$ cat config.mk
export PLATFORM = ihp-sg13g2
export DESIGN_NAME = spi_byte_scheduler
export DESIGN_NICKNAME = d
export VERILOG_FILES = /design/src/rtl/spi_byte_scheduler.sv
export SDC_FILE = /design/constraint.sdc
export NUM_CORES = 1
export LEC_CHECK = 0
export ABC_AREA = 1
export BUFFER_PORTS_ARGS = -buffer_cell sg13g2_buf_2
export CAP_MARGIN = 10
export CORE_MARGIN = 30
export CORE_UTILIZATION = 40
export CTS_CLUSTER_DIAMETER = 120
export CTS_CLUSTER_SIZE = 7
export DETAILED_ROUTE_END_ITERATION = 8
export PLACE_DENSITY_LB_ADDON = 0.15
export SLEW_MARGIN = 20
export SYNTH_ARGS = -nofsm -noshare
export SYNTH_HDL_FRONTEND = slang
export SYNTH_SLANG_ARGS = --single-unit
$ cat constraint.sdc
create_clock -name i_sys_clk -period 1 [get_ports i_sys_clk]
set_clock_uncertainty 0.15 [all_clocks]
set_input_delay 0.05 -clock i_sys_clk [delete_from_list [all_inputs] [get_ports i_sys_clk]]
set_output_delay 0.05 -clock i_sys_clk [all_outputs]
set_load 0.01 [all_outputs]
$ cat src/rtl/spi_byte_scheduler.sv
// Byte scheduler between TX/RX streams and an SPI core: queues bytes, sequences one transfer
// at a time and captures replies. Optional SPI_SCHED_TIMEOUT_EN adds a per-phase wait limit.
module spi_byte_scheduler #(
  parameter int unsigned FIFO_DEPTH     = 4,
  parameter int unsigned TIMEOUT_CYCLES = 4096
) (
  input  logic       i_sys_clk,
  input  logic       i_sys_rst,
  input  logic [7:0] i_tx_data,
  input  logic       i_tx_valid,
  output logic       o_tx_ready,
  output logic [7:0] o_rx_data,
  output logic       o_rx_valid,
  input  logic       i_rx_ready,
  output logic [7:0] o_spi_data,
  output logic       o_trans_en,
  input  logic       i_spi_ss,
  input  logic [7:0] i_spi_rdata,
  input  logic       i_err_clr,
  output logic       o_busy,
  output logic [4:0] o_tx_level,
  output logic       o_rx_overflow,
  output logic       o_timeout
);

  localparam int unsigned AW = $clog2(FIFO_DEPTH);

  if ((FIFO_DEPTH < 2) || (FIFO_DEPTH > 16) || ((FIFO_DEPTH & (FIFO_DEPTH - 1)) != 0) ||
      (TIMEOUT_CYCLES < 16) || (TIMEOUT_CYCLES > 65535)) begin : g_bad_cfg
    $error("spi_byte_scheduler: parameter out of range");
  end

  typedef enum logic [2:0] {
    StIdle, StLoad, StStart, StWaitLow, StWaitHigh, StCapture
  } state_e;

  state_e state_q, state_d;
  logic [7:0] spi_data_q, spi_data_d;
  logic       trans_en_q, trans_en_d;
  logic       rx_ovf_q, rx_ovf_d, ovf_set;
  logic [1:0] ss_sync_q;
  logic       ss_s;

  logic [7:0]  tx_mem [FIFO_DEPTH];
  logic [7:0]  rx_mem [FIFO_DEPTH];
  logic [AW:0] tx_wr_q, tx_rd_q, rx_wr_q, rx_rd_q;
  logic        tx_empty, tx_full, rx_empty, rx_full;
  logic        tx_push, tx_pop, rx_push, rx_pop;

  // Extra pointer bit distinguishes full from empty when the index bits match.
  assign tx_empty = (tx_wr_q == tx_rd_q);
  assign tx_full  = (tx_wr_q[AW] != tx_rd_q[AW]) && (tx_wr_q[AW-1:0] == tx_rd_q[AW-1:0]);
  assign rx_empty = (rx_wr_q == rx_rd_q);
  assign rx_full  = (rx_wr_q[AW] != rx_rd_q[AW]) && (rx_wr_q[AW-1:0] == rx_rd_q[AW-1:0]);

  assign tx_push = i_tx_valid && !tx_full;
  assign rx_pop  = i_rx_ready && !rx_empty;
  assign ss_s    = ss_sync_q[1];

  always_ff @(posedge i_sys_clk) begin
    if (tx_push) tx_mem[tx_wr_q[AW-1:0]] <= i_tx_data;
    if (rx_push) rx_mem[rx_wr_q[AW-1:0]] <= i_spi_rdata;
  end

  always_ff @(posedge i_sys_clk or posedge i_sys_rst) begin
    if (i_sys_rst) begin
      tx_wr_q    <= '0;
      tx_rd_q    <= '0;
      rx_wr_q    <= '0;
      rx_rd_q    <= '0;
      ss_sync_q  <= 2'b11;
      state_q    <= StIdle;
      spi_data_q <= 8'h00;
      trans_en_q <= 1'b0;
      rx_ovf_q   <= 1'b0;
    end else begin
      if (tx_push) tx_wr_q <= tx_wr_q + 1'b1;
      if (tx_pop)  tx_rd_q <= tx_rd_q + 1'b1;
      if (rx_push) rx_wr_q <= rx_wr_q + 1'b1;
      if (rx_pop)  rx_rd_q <= rx_rd_q + 1'b1;
      ss_sync_q  <= {ss_sync_q[0], i_spi_ss};
      state_q    <= state_d;
      spi_data_q <= spi_data_d;
      trans_en_q <= trans_en_d;
      rx_ovf_q   <= rx_ovf_d;
    end
  end

`ifdef SPI_SCHED_TIMEOUT_EN
  localparam logic [15:0] TmoLast = 16'(TIMEOUT_CYCLES - 1);
  logic [15:0] tmo_cnt_q, tmo_cnt_d;
  logic        tmo_q, tmo_d, tmo_hit;
  assign tmo_hit = ((state_q == StWaitLow) || (state_q == StWaitHigh)) && (tmo_cnt_q == TmoLast);
`endif

  always_comb begin
    state_d    = state_q;
    spi_data_d = spi_data_q;
    trans_en_d = trans_en_q;
    tx_pop     = 1'b0;
    rx_push    = 1'b0;
    ovf_set    = 1'b0;
    case (state_q)
      StIdle:  if (!tx_empty) state_d = StLoad;
      StLoad: begin
        spi_data_d = tx_mem[tx_rd_q[AW-1:0]];
        tx_pop     = 1'b1;
        state_d    = StStart;
      end
      StStart: begin
        trans_en_d = 1'b1;
        state_d    = StWaitLow;
      end
      StWaitLow: begin
        if (!ss_s) begin
          trans_en_d = 1'b0;
          state_d    = StWaitHigh;
        end
      end
      StWaitHigh: if (ss_s) state_d = StCapture;
      StCapture: begin
        if (rx_full) ovf_set = 1'b1;
        else         rx_push = 1'b1;
        state_d = StIdle;
      end
      default: state_d = StIdle;
    endcase
`ifdef SPI_SCHED_TIMEOUT_EN
    // An expired wait abandons the transfer regardless of what SS is doing this cycle.
    if (tmo_hit) begin
      trans_en_d = 1'b0;
      state_d    = StIdle;
    end
`endif
    rx_ovf_d = ovf_set || (rx_ovf_q && !i_err_clr);
  end

`ifdef SPI_SCHED_TIMEOUT_EN
  always_comb begin
    tmo_cnt_d = 16'h0000;
    if (((state_q == StWaitLow) || (state_q == StWaitHigh)) && (state_d == state_q)) begin
      tmo_cnt_d = tmo_cnt_q + 16'h0001;
    end
    tmo_d = tmo_hit || (tmo_q && !i_err_clr);
  end

  always_ff @(posedge i_sys_clk or posedge i_sys_rst) begin
    if (i_sys_rst) begin
      tmo_cnt_q <= 16'h0000;
      tmo_q     <= 1'b0;
    end else begin
      tmo_cnt_q <= tmo_cnt_d;
      tmo_q     <= tmo_d;
    end
  end

  assign o_timeout = tmo_q;
`else
  assign o_timeout = 1'b0;
`endif

  assign o_tx_ready    = !tx_full;
  assign o_rx_valid    = !rx_empty;
  assign o_rx_data     = rx_mem[rx_rd_q[AW-1:0]];
  assign o_spi_data    = spi_data_q;
  assign o_trans_en    = trans_en_q;
  assign o_busy        = (state_q != StIdle);
  assign o_tx_level    = 5'(tx_wr_q - tx_rd_q);
  assign o_rx_overflow = rx_ovf_q;

endmodule

$ cat ihp-sg13g2_excerpts/config.mk
# Excerpt of ihp-sg13g2/config.mk
# A value set with ?= is a default, which the design's own settings replace.
export DONT_USE_CELLS += \
sg13g2_lgcp_1 \
sg13g2_sighold \
sg13g2_slgcp_1 \
sg13g2_dfrbp_2
export MIN_ROUTING_LAYER    ?= Metal2
export MAX_ROUTING_LAYER    ?= Metal5
$ cat ihp-sg13g2_excerpts/tech.lef
# Excerpt of ihp-sg13g2/lef/sg13g2_tech.lef
LAYER Metal1
  TYPE ROUTING ;
  DIRECTION HORIZONTAL ;
  PITCH 0.42 ;
  WIDTH 0.16 ;
END Metal1
LAYER Metal2
  TYPE ROUTING ;
  DIRECTION VERTICAL ;
  PITCH 0.48 ;
  WIDTH 0.20 ;
END Metal2
LAYER Metal3
  TYPE ROUTING ;
  DIRECTION HORIZONTAL ;
  PITCH 0.42 ;
  WIDTH 0.20 ;
END Metal3
LAYER Metal4
  TYPE ROUTING ;
  DIRECTION VERTICAL ;
  PITCH 0.48 ;
  WIDTH 0.20 ;
END Metal4
LAYER Metal5
  TYPE ROUTING ;
  DIRECTION HORIZONTAL ;
  PITCH 0.42 ;
  WIDTH 0.20 ;
END Metal5
# Excerpt of ihp-sg13g2/lef/sg13g2_stdcell.lef
SITE CoreSite
  CLASS CORE ;
  SIZE 0.48 BY 3.78 ;
END CoreSite
$ cat ihp-sg13g2_excerpts/setRC.tcl
# Excerpt of ihp-sg13g2/setRC.tcl
# Resistance in kohm and capacitance in pF, per um of wire. Final timing uses extracted values instead.
set_layer_rc -layer Metal2 -resistance 2.53519E-03 -capacitance 1.69121E-04
set_layer_rc -layer Metal3 -resistance 1.54329E-03 -capacitance 1.82832E-04
set_layer_rc -layer Metal4 -resistance 6.31424E-04 -capacitance 1.66454E-04
set_layer_rc -layer Metal5 -resistance 6.84051E-04 -capacitance 8.57431E-05
set_wire_rc -signal -resistance 2.07259E-03 -capacitance 1.73072E-04
set_wire_rc -clock -resistance 2.48603E-03 -capacitance 1.44812E-04
$ cat ihp-sg13g2_excerpts/cells.lib
/* Excerpt of the cell library that the flow read, with its values unchanged. Cells: for some kinds
   of gate, the type with the most instances after synthesis (run 1). Some cells of the worst setup
   path after synthesis (run 1) are included. Some of that path's arcs have their delay table, in
   full. The other tables are samples, cut to their first index points. Other cells, attributes and
   tables are omitted. */
/* ihp-sg13g2/lib/sg13g2_stdcell_typ_1p20V_25C.lib */
library (sg13g2_stdcell_typ_1p20V_25C) {
  delay_model : table_lookup;
  capacitive_load_unit (1,pf);
  leakage_power_unit : "1pW";
  time_unit : "1ns";
  voltage_unit : "1V";
  nom_temperature : 25;
  nom_voltage : 1.2;
  operating_conditions (sg13g2_stdcell_typ_1p20V_25C) {
    process : 1;
    temperature : 25;
    voltage : 1.2;
  }
  power_lut_template (POWER_7x7ds1) {
    variable_1 : input_transition_time;
    variable_2 : total_output_net_capacitance;
  }
  lu_table_template (TIMING_DELAY_7x7ds1) {
    variable_1 : input_net_transition;
    variable_2 : total_output_net_capacitance;
  }
  power_lut_template (passive_POWER_7x1ds1) {
    variable_1 : input_transition_time;
  }
  cell (sg13g2_a22oi_1) {
    area : 10.8486;
    cell_leakage_power : 138.865;
    pin (Y) {
      direction : "output";
      function : "!((A1*A2)+(B1*B2))";
    }
    pin (A1) {
      direction : "input";
      capacitance : 0.00310361;
      rise_capacitance : 0.00308057;
      fall_capacitance : 0.00312665;
    }
    pin (A2) {
      direction : "input";
      capacitance : 0.00309569;
      rise_capacitance : 0.00314706;
      fall_capacitance : 0.00304433;
    }
    pin (B1) {
      direction : "input";
      capacitance : 0.00303787;
      rise_capacitance : 0.00317505;
      fall_capacitance : 0.0029007;
    }
    pin (B2) {
      direction : "input";
      capacitance : 0.00301539;
      rise_capacitance : 0.00307879;
      fall_capacitance : 0.002952;
    }
  }
  cell (sg13g2_dfrbpq_1) {
    area : 48.9888;
    cell_leakage_power : 510.516;
    pin (Q) {
      direction : "output";
      function : "IQ";
      timing () {
        related_pin : "CLK";
        timing_sense : non_unate;
        timing_type : rising_edge;
        cell_rise (TIMING_DELAY_7x7ds1) {
          index_1 ("0.0186, 0.0966, 0.174, 0.3294, 0.6408, 1.263, 2.5074");
          index_2 ("0.001, 0.0234, 0.039, 0.0648, 0.108, 0.18, 0.3");
          values ( \
            "0.156312, 0.221556, 0.264872, 0.336742, 0.456284, 0.655461, 0.98727", \
            "0.193883, 0.259702, 0.303134, 0.374646, 0.494267, 0.693571, 1.02603", \
            "0.219552, 0.28525, 0.328671, 0.400172, 0.519756, 0.718981, 1.05283", \
            "0.258003, 0.323679, 0.367198, 0.438686, 0.558207, 0.75734, 1.0894", \
            "0.313349, 0.378983, 0.422406, 0.494019, 0.613563, 0.812697, 1.14462", \
            "0.389671, 0.455303, 0.498808, 0.570266, 0.689911, 0.889149, 1.22102", \
            "0.492522, 0.55849, 0.601935, 0.673454, 0.793027, 0.992345, 1.32417" \
          );
        }
      }
    }
    pin (CLK) {
      direction : "input";
      capacitance : 0.00276968;
      rise_capacitance : 0.00296935;
      fall_capacitance : 0.00253673;
      internal_power () {
        rise_power (passive_POWER_7x1ds1) {
          index_1 ("0.0186, 0.0966");
          values ( \
            "0.0110468, 0.0106605" \
          );
        }
      }
    }
    pin (D) {
      direction : "input";
      capacitance : 0.00141962;
      rise_capacitance : 0.00140953;
      fall_capacitance : 0.00142972;
    }
    pin (RESET_B) {
      direction : "input";
      capacitance : 0.00508666;
      rise_capacitance : 0.00509659;
      fall_capacitance : 0.00507838;
    }
    ff (IQ,IQN) {
      clear : "RESET_B'";
      clocked_on : "CLK";
      next_state : "D";
    }
  }
  cell (sg13g2_inv_1) {
    area : 5.4432;
    cell_leakage_power : 63.0032;
    pin (Y) {
      direction : "output";
      function : "!(A)";
    }
    pin (A) {
      direction : "input";
      capacitance : 0.00286745;
      rise_capacitance : 0.0029192;
      fall_capacitance : 0.00281571;
    }
  }
  cell (sg13g2_nand2_1) {
    area : 7.2576;
    cell_leakage_power : 81.2456;
    pin (Y) {
      direction : "output";
      function : "!(A*B)";
      internal_power () {
        related_pin : "B";
        rise_power (POWER_7x7ds1) {
          index_1 ("0.0186, 0.0966");
          index_2 ("0.001, 0.0234, 0.039");
          values ( \
            "0.00191815, 0.00206323, 0.00203896", \
            "0.00176814, 0.00192937, 0.00193448" \
          );
        }
      }
    }
    pin (A) {
      direction : "input";
      capacitance : 0.00288593;
      rise_capacitance : 0.00292764;
      fall_capacitance : 0.00284422;
    }
    pin (B) {
      direction : "input";
      capacitance : 0.00297812;
      rise_capacitance : 0.00309603;
      fall_capacitance : 0.0028602;
    }
  }
  cell (sg13g2_o21ai_1) {
    area : 9.072;
    cell_leakage_power : 126.64;
    pin (Y) {
      direction : "output";
      function : "!((A1+A2)*B1)";
    }
    pin (A1) {
      direction : "input";
      capacitance : 0.00337155;
      rise_capacitance : 0.00346418;
      fall_capacitance : 0.00327892;
    }
    pin (A2) {
      direction : "input";
      capacitance : 0.0033406;
      rise_capacitance : 0.00352754;
      fall_capacitance : 0.00315366;
    }
    pin (B1) {
      direction : "input";
      capacitance : 0.00320963;
      rise_capacitance : 0.00329962;
      fall_capacitance : 0.00311964;
    }
  }
  cell (sg13g2_xnor2_1) {
    area : 14.5152;
    pin (Y) {
      direction : "output";
      function : "!(A^B)";
      timing () {
        related_pin : "A";
        timing_sense : non_unate;
        timing_type : combinational;
        cell_rise (TIMING_DELAY_7x7ds1) {
          index_1 ("0.0186, 0.0966, 0.174, 0.3294, 0.6408, 1.263, 2.5074");
          index_2 ("0.001, 0.0234, 0.039, 0.0648, 0.108, 0.18, 0.3");
          values ( \
            "0.0543961, 0.186415, 0.276347, 0.425112, 0.673708, 1.0878, 1.77715", \
            "0.0819378, 0.218583, 0.308879, 0.457737, 0.706543, 1.12047, 1.81123", \
            "0.0990472, 0.246367, 0.337443, 0.486359, 0.735361, 1.15033, 1.8393", \
            "0.12188, 0.295512, 0.392438, 0.544284, 0.793939, 1.20834, 1.89846", \
            "0.150674, 0.374493, 0.486539, 0.652652, 0.911142, 1.32857, 2.01918", \
            "0.186094, 0.487448, 0.627663, 0.825129, 1.11529, 1.55645, 2.25615", \
            "0.232454, 0.638056, 0.827124, 1.08221, 1.43543, 1.94333, 2.70026" \
          );
        }
      }
    }
    pin (A) {
      direction : "input";
      capacitance : 0.00562179;
      rise_capacitance : 0.00565498;
      fall_capacitance : 0.0055886;
    }
    pin (B) {
      direction : "input";
      capacitance : 0.00508831;
      rise_capacitance : 0.00510961;
      fall_capacitance : 0.00506701;
    }
  }
}
# Use of the excerpt's cells after synthesis (run 1)
[synth_cell_usage] lib_cell="nand2_1" count=121 total_area_um2=878.2
[synth_cell_usage] lib_cell="dfrbpq_1" count=91 total_area_um2=4458.0
[synth_cell_usage] lib_cell="o21ai_1" count=24 total_area_um2=217.7
[synth_cell_usage] lib_cell="inv_1" count=23 total_area_um2=125.2
[synth_cell_usage] lib_cell="a22oi_1" count=19 total_area_um2=206.1
[synth_cell_usage] lib_cell="xnor2_1" count=13 total_area_um2=188.7
[synth_cell_usage] lib_cell="other types (20)" count=235 total_area_um2=2598.2
[synth_cell_usage] lib_cell="all cells" count=526 total_area_um2=8672.1

# Worst setup path after synthesis (run 1), arc by arc
# No wires, ideal clock.
[synth_launch] path_kind="register -> register" launch_clk_at_ns=0.0000
[synth_path_arcs] lib_cell="dfrbpq_1" arc="CLK to Q" edge_in_out="rise to rise" input_slew_ns=0.0000 load_cap_pF=0.0087 arc_delay_ns=0.1698
[synth_path_arcs] lib_cell="buf_8" arc="A to X" edge_in_out="rise to rise" input_slew_ns=0.0467 load_cap_pF=0.0231 arc_delay_ns=0.0782
[synth_path_arcs] lib_cell="xnor2_1" arc="A to Y" edge_in_out="rise to rise" input_slew_ns=0.0263 load_cap_pF=0.0082 arc_delay_ns=0.0998
[synth_path_arcs] lib_cell="nand3_1" arc="C to Y" edge_in_out="rise to fall" input_slew_ns=0.0986 load_cap_pF=0.0113 arc_delay_ns=0.1480
[synth_path_arcs] lib_cell="buf_8" arc="A to X" edge_in_out="fall to fall" input_slew_ns=0.1250 load_cap_pF=0.0332 arc_delay_ns=0.1210
[synth_path_arcs] lib_cell="nand3_1" arc="A to Y" edge_in_out="fall to rise" input_slew_ns=0.0317 load_cap_pF=0.0087 arc_delay_ns=0.0526
[synth_path_arcs] lib_cell="buf_8" arc="A to X" edge_in_out="rise to rise" input_slew_ns=0.0604 load_cap_pF=0.0455 arc_delay_ns=0.0937
[synth_path_arcs] lib_cell="nand2_2" arc="A to Y" edge_in_out="rise to fall" input_slew_ns=0.0375 load_cap_pF=0.0055 arc_delay_ns=0.0432
[synth_path_arcs] lib_cell="nand2_2" arc="A to Y" edge_in_out="fall to rise" input_slew_ns=0.0325 load_cap_pF=0.0014 arc_delay_ns=0.0244
[synth_path_end] t_arrival_ns=0.8306 t_required_ns=0.7298 path_slack_ns=-0.1009

==> impl_results.md, run 1 <==
* Outcome: finished with violations
* Failing checks: max-fanout violations, negative setup slack
* Crit path largest cell delay at 0.21 ns
* Achievable Freq at 775.1 MHz
* FP Rows at 38
* Min Tclk post-route at 1.290 ns
* Syn-to-layout area delta at 43.30%
* Final Hold Viols at 0
* Antenna diodes at 0
* CTS tree: built
* N_taps at 0
* Final setup violation count at 102
* CTS HTree Levels at 4
* Area contributors post-synth: dfrbpq_1, nand2_1, nand4_1
* Die area at 42950 um^2
* Routed Antenna Nets at 0
* Yosys warns at 1
* Max-cap violation count at 0
* Vias/cell at 5.478
* CTS Sinks at 91
* Unrepaired setup endpoints after global routing: yes
* Initial DRC count at 196
* Vias in the first global route at 4389
* I/O pins at 49
* Post-synth top area cell: dfrbpq_1
* Post-route non-filler standard cell count at 776
* Cell family with the largest share of critical-path delay: buffers and inverters
* Starting Density at 41.11%
* DRT Wirelength at 18.71 mm
* Grt ovf at 0
* Yosys reg bits at 91
* Post-synthesis sequential area ratio at 51.41%
* Reg clk slew, reported paths at 0.03 ns
* Syn_area_per_cell at 16.49 um^2
* CTS Buffer Depth at 2
* Main synth FF type: dfrbpq_1
* Initial antenna violation count at 0
* Port bufs at 47
* Max-fanout violation count at 1
* Yosys cell types at 26
* WL/cell at 24.11 um
* Largest net degree at the start of global routing at 17
* GP Congestion at 0.4862
* Setup TNS at -20.68 ns
* Fillers at 1095
* Place WS at -0.1493 ns
* Worst-Skew Late Latency at 0.30 ns
* Tightest Pin Transition at 0.1842 ns
* P_leak at 0.6542 uW
* Share of layout cells above drive strength 1 at 35.31%
* Post-synthesis cell area at 8673 um^2
* CTS Buf Count at 17
* CP required at 1.02 ns
* Crit Path Class: register to register
* Global-route usage over all layers at 5.913%
* Pwr Total at 19980 uW
* Power Density at 1607 nW/um^2
* Synth Instances at 526
* Critical path peak fanout at 7
* Arr. time, crit path at 1.31 ns
* Crit-path cells: xnor2_1 -> nand3_1 -> buf_8 -> buf_1 -> buf_8 -> nand3_1 -> buf_8 -> nand2_2 -> nand2_2
* Slew headroom at 92.66%
* # nets final at 795
* Placed insts at 702
* First-pass GRT wire length at 28.79 mm
* Startpoint Class: register
* Worst min path class: register to register
* Die W at 207.3 um
* Final worst setup slack at -0.2902 ns
* Fin crit share at 129.0%
* DR vias at 4251
* CP dominant cell by count: buf_8
* Worst VDD drop at 25.52 mV
* Root Buffer: buf_8
* Initial DRT Pass Iterations at 4
* Chip height at 207.3 um
* DRC at 0
* Crit. End Element: register
* Count leader, synth: nand2_1
* Synth top cells by count: nand2_1, dfrbpq_1, nand4_1
* Final Slew Violations at 0
* Core footprint at 21100 um^2
* Hpwl dp at 13.82 mm
* Post-synth top area share at 51.41%
* Buf/Inv on CP at 4
* Crit-path slowest cell: dfrbpq_2
-- state kept, by name (all words and copies together), names as in the netlist --
register and cells:
o_rx_overflow 1, o_spi_data 8, o_trans_en 1, rx_mem 32, rx_rd_q 3, rx_wr_q 3, ss_sync_q 2, state_q 3
tx_mem 32, tx_rd_q 3, tx_wr_q 3
-- cells in the final DEF (no fill, tap or decap), drive strengths merged --
cell	synthesis	layout
nand4	64	64
nand2b	17	17
nor2b	4	4
nor3	3	3
inv	24	29
dfrbpq	91	91
nor2	20	20
dlygate4sd3	0	21
tiehi	1	64
a21oi	12	12
buf	44	205
tielo	1	1
and3	1	1
nand3	23	23
xnor2	13	13
nand2	155	155
a22oi	19	19
xor2	7	7
o21ai	24	24
nand3b	2	2
a21o	1	1
-- where the power goes --
part           switching (uW)  internal, uW
Sequential                680          7210
Clock                    1130          2410
Combinational            3930          4630
Total                    5730         14200
-- through the flow --
stage / util, % / hold WS, ns / area [um^2]
2_1_floorplan: - / -0.04916 / 9292
3_3_place_gp: 49.23 / 0.007908 / 10390
3_5_place_dp: 49.23 / 0.01243 / 10390
4_1_cts: 57.57 / 0.04322 / 12150
5_1_grt: 58.91 / 0.04795 / 12430
6_report: 58.91 / 0.04256 / 12430
-- logic make-up (layout without fill, tap and decap cells) --
group           after synthesis  in the layout  share of synthesized area, %
compound gates               56             56                         6.289
simple gates                289            289                         29.63
xor+xnor                     20             20                         3.348
flops                        91             91                         51.41
other cells                   2             65                        0.1674
buf+inv                      68            255                         9.164
-- path summary, 6_finish.rpt --
check                                       start                         to  slack (ns)  cells after the start
max in group asynchronous               i_sys_rst  o_spi_data[6]$_DFFE_PP0P_        0.18                      4
min in group asynchronous               i_sys_rst     state_q[1]$_DFFE_PP0P_        0.29                      3
setup reg to reg           tx_wr_q[1]$_DFFE_PP0P_     tx_mem[3][3]$_DFFE_PP_       -0.29                      9
hold reg to reg            ss_sync_q[0]$_DFF_PP1_     ss_sync_q[1]$_DFF_PP1_        0.04                      0
setup / recovery           tx_wr_q[1]$_DFFE_PP0P_     tx_mem[3][3]$_DFFE_PP_       -0.29                      9
hold / removal             ss_sync_q[0]$_DFF_PP1_     ss_sync_q[1]$_DFF_PP1_        0.04                      0
-- cell type report --
cell class,count,area (um^2),share of cell area [%]
clock buffers,17,749.3,6.029
clock inverters,5,27.22,0.2190
inverters,24,170.6,1.372
multi-input cells,365,3676,29.58
flip-flops and latches,91,4474,36.00
tie cells,65,471.7,3.796
repair buffers,209,2859,23.01
-- timing repair --
action                                 4_1_cts  5_1_grt
setup endpoints to repair                  102      105
pin swaps                                   36       28
gates resized for setup                     76       54
setup buffers                               31        8
endpoints found under the hold margin       71        0
hold buffers                                21        0
-- layer usage --
metal   share of wire (%)  global-route usage, %  wire length, um  vias up
Metal1                  -                      -                -     2286
Metal2                 53                  14.13             9862     1885
Metal3                 45                  9.945             8484       80
Metal4                1.9                      0              362        0
Metal5                  0                      0                0        -
Power figures use the tool's default switching activity.
==> run 2: changes to the inputs <==
- BUFFER_PORTS_ARGS: -buffer_cell sg13g2_buf_2 -> default
- CORE_UTILIZATION: 40 -> 45
- DONT_BUFFER_PORTS: default -> 1
- PLACE_DENSITY: default -> 0.66
- PLACE_DENSITY_LB_ADDON: 0.15 -> default
==> impl_results.md, run 2 (same netlist as run 1, synthesis figures left out) <==
* Outcome: finished with violations (unchanged)
* Failing checks: max-fanout violations, negative setup slack (unchanged)
* Register area at 4474 um^2 (unchanged)
* Place WS at -0.1522 ns (was -0.1493 ns)
* CTS Buffer Depth at 2 (unchanged)
* Min Tclk post-route at 1.336 ns (was 1.290 ns)
* FP Rows at 36 (was 38)
* Initial DRT Pass Iterations at 4 (unchanged)
* Root Buffer: buf_4 (was buf_8)
* Most common cell after layout, fill and taps aside: nand2_2 (unchanged)
* Reg clk slew, reported paths at 0.04 ns (was 0.03 ns)
* Switching portion of total power at 30.43% (was 28.70%)
* Worst VDD drop at 26.93 mV (was 25.52 mV)
* Critical path peak fanout at 8 (was 7)
* CTS HTree Levels at 4 (unchanged)
* Commonest cells after routing, fill and taps aside: nand2_2, dfrbpq_1, nand4_1, tiehi, nand2_1 (was nand2_2, dfrbpq_1, buf_2)
* Final Slew Violations at 0 (unchanged)
* Vias/cell at 5.679 (was 5.478)
* Combinational power share at 42.5% (was 42.8%)
* Fillers at 961 (was 1095)
* Multi-input gate area at 3667 um^2 (was 3676 um^2)
* CTS Sinks at 91 (unchanged)
* Hpwl dp at 12.77 mm (was 13.82 mm)
* CTS tree: built (unchanged)
* Reg power frac at 45.3% (was 39.5%)
* Wl on Metal2 at 9.708 mm (was 9.862 mm)
* WL Metal3 at 7.504 mm (was 8.484 mm)
* Pwr Total at 17610 uW (was 19980 uW)
* Initial DRC count at 218 (was 196)
* Final worst setup slack at -0.3357 ns (was -0.2902 ns)
* Antenna diodes at 0 (unchanged)
* First-pass GRT wire length at 27.20 mm (was 28.79 mm)
* Clock power frac at 12.2% (was 17.7%)
* CTS Buf Count at 17 (unchanged)
* Fin util at 60.65% (was 58.91%)
* Hold Path Stages at 0 (unchanged)
* N_taps at 0 (unchanged)
* Core footprint at 18810 um^2 (was 21100 um^2)
* Fin crit share at 133.6% (was 129.0%)
* Power Density at 1544 nW/um^2 (was 1607 nW/um^2)
* Max-fanout violation count at 2 (was 1)
* Psw at 5359 uW (was 5734 uW)
* Final Hold Viols at 0 (unchanged)
* Worst hold slack at 0.04916 ns (was 0.04256 ns)
* Routed wl Metal4 at 525 um (was 362 um)
* Slew headroom at 72.05% (was 92.66%)
* Arr. time, crit path at 1.40 ns (was 1.31 ns)
* Share of layout cells above drive strength 1 at 30.48% (was 35.31%)
* Worst min path class: register to register (unchanged)
* DRT Wirelength at 17.74 mm (was 18.71 mm)
* Initial antenna violation count at 0 (unchanged)
* WL/cell at 24.47 um (was 24.11 um)
* CP required at 1.06 ns (was 1.02 ns)
* Grt ovf at 0 (unchanged)
* Unrepaired setup endpoints after global routing: yes (unchanged)
* I/O pins at 49 (unchanged)
* # nets final at 744 (was 795)
* DRC at 0 (unchanged)
* Final setup violation count at 100 (was 102)
* Routed Antenna Nets at 0 (unchanged)
* Die area at 39530 um^2 (was 42950 um^2)
* Die W at 198.8 um (was 207.3 um)
* Starting Density at 46.10% (was 41.11%)
* Worst-Skew Late Latency at 0.34 ns (was 0.30 ns)
* P_leak at 0.5542 uW (was 0.6542 uW)
* Worst Reg-to-Reg Cells at 9 (unchanged)
* Vias in the first global route at 4139 (was 4389)
* Crit. End Element: register (unchanged)
* Chip height at 198.8 um (was 207.3 um)
* Crit Path Class: register to register (unchanged)
* Global-route usage over all layers at 6.026% (was 5.913%)
* Achievable Freq at 748.7 MHz (was 775.1 MHz)
* DR vias at 4117 (was 4251)
* GP Congestion at 0.4867 (was 0.4862)
* Largest net degree at the start of global routing at 38 (was 17)
* Startpoint Class: register (unchanged)
* Port bufs at 0 (was 47)
* Max-cap violation count at 0 (unchanged)
* Internal at 12250 uW (was 14240 uW)
* Syn-to-layout area delta at 31.55% (was 43.30%)
* Tightest Pin Transition at 0.7008 ns (was 0.1842 ns)
## run 2: cell types whose count changed in the layout (fill, tap and decap cells not counted), sizes merged
cell	previous run	this run
dlygate4sd3	21	23
buf	205	152
## run 2: layer usage
layer   track usage, %  up-vias  part of all wire (%)
Metal4         0.06708        0                   3.0
Metal1               -     2181                     -
Metal5               0        -                     0
Metal2           15.25     1821                    55
Metal3           9.415      115                    42
## run 2: path summary, 6_finish.rpt
| kind | slack [ns] | endpoint | start |
|---|---|---|---|
| setup / recovery | -0.34 | tx_mem[3][3]$_DFFE_PP_ | tx_wr_q[2]$_DFFE_PP0P_ |
| hold / removal | 0.05 | ss_sync_q[1]$_DFF_PP1_ | ss_sync_q[0]$_DFF_PP1_ |
| setup reg to reg | -0.34 | tx_mem[3][3]$_DFFE_PP_ | tx_wr_q[2]$_DFFE_PP0P_ |
| hold reg to reg | 0.05 | ss_sync_q[1]$_DFF_PP1_ | ss_sync_q[0]$_DFF_PP1_ |
| max in group asynchronous | 0.27 | rx_wr_q[1]$_DFFE_PP0P_ | i_sys_rst |
| min in group asynchronous | 0.13 | o_trans_en$_DFFE_PP0P_ | i_sys_rst |
## run 2: power by group through the flow
stage          Clock, uW  Combinational [uW]  Sequential (uW)
3_5_place_dp           0                5600             7940
2_1_floorplan          0                4240             7730
6_report            2150                7480             7980
4_1_cts             2190                6860             7970
3_3_place_gp           0                5440             7900
5_1_grt             2330                8210             8120
## run 2: area by class of cell
| cell class | instances | share of cell area (%) |
|---|---|---|
| sequential | 91 | 39.22 |
| multi-input combinational | 365 | 32.14 |
| tie | 65 | 4.135 |
| inverter | 24 | 1.543 |
| clock inverter | 5 | 0.2386 |
| clock buffer | 17 | 3.435 |
| timing repair buffer | 158 | 19.29 |
## run 2: per-stage QoR
stage | instance area [um^2] | TNS, ns | instances
5_1_grt | 11410 | -29.33 | 725
2_1_floorplan | 9292 | -5.248 | 589
6_report | 11410 | -21.45 | 725
3_5_place_dp | 9676 | -9.524 | 649
4_1_cts | 11100 | -17.77 | 718
3_3_place_gp | 9676 | -7.905 | 649
## run 2: what timing repair did
action | 4_1_cts | 5_1_grt
hold buffers | 22 | 1
setup buffers | 67 | 14
resized for setup | 89 | 51
pin swaps | 40 | 27
endpoints found under the hold margin | 92 | 35
endpoints found under the setup margin | 101 | 102
## run 2: critical path, stage by stage, from the launching register on
cell,delay (ns)
dfrbpq_1,0.20
xor2_1,0.14
nand3_1,0.17
buf_1,0.11
buf_2,0.09
buf_8,0.08
nand3_1,0.06
buf_8,0.13
nand2_2,0.05
nand2_2,0.03
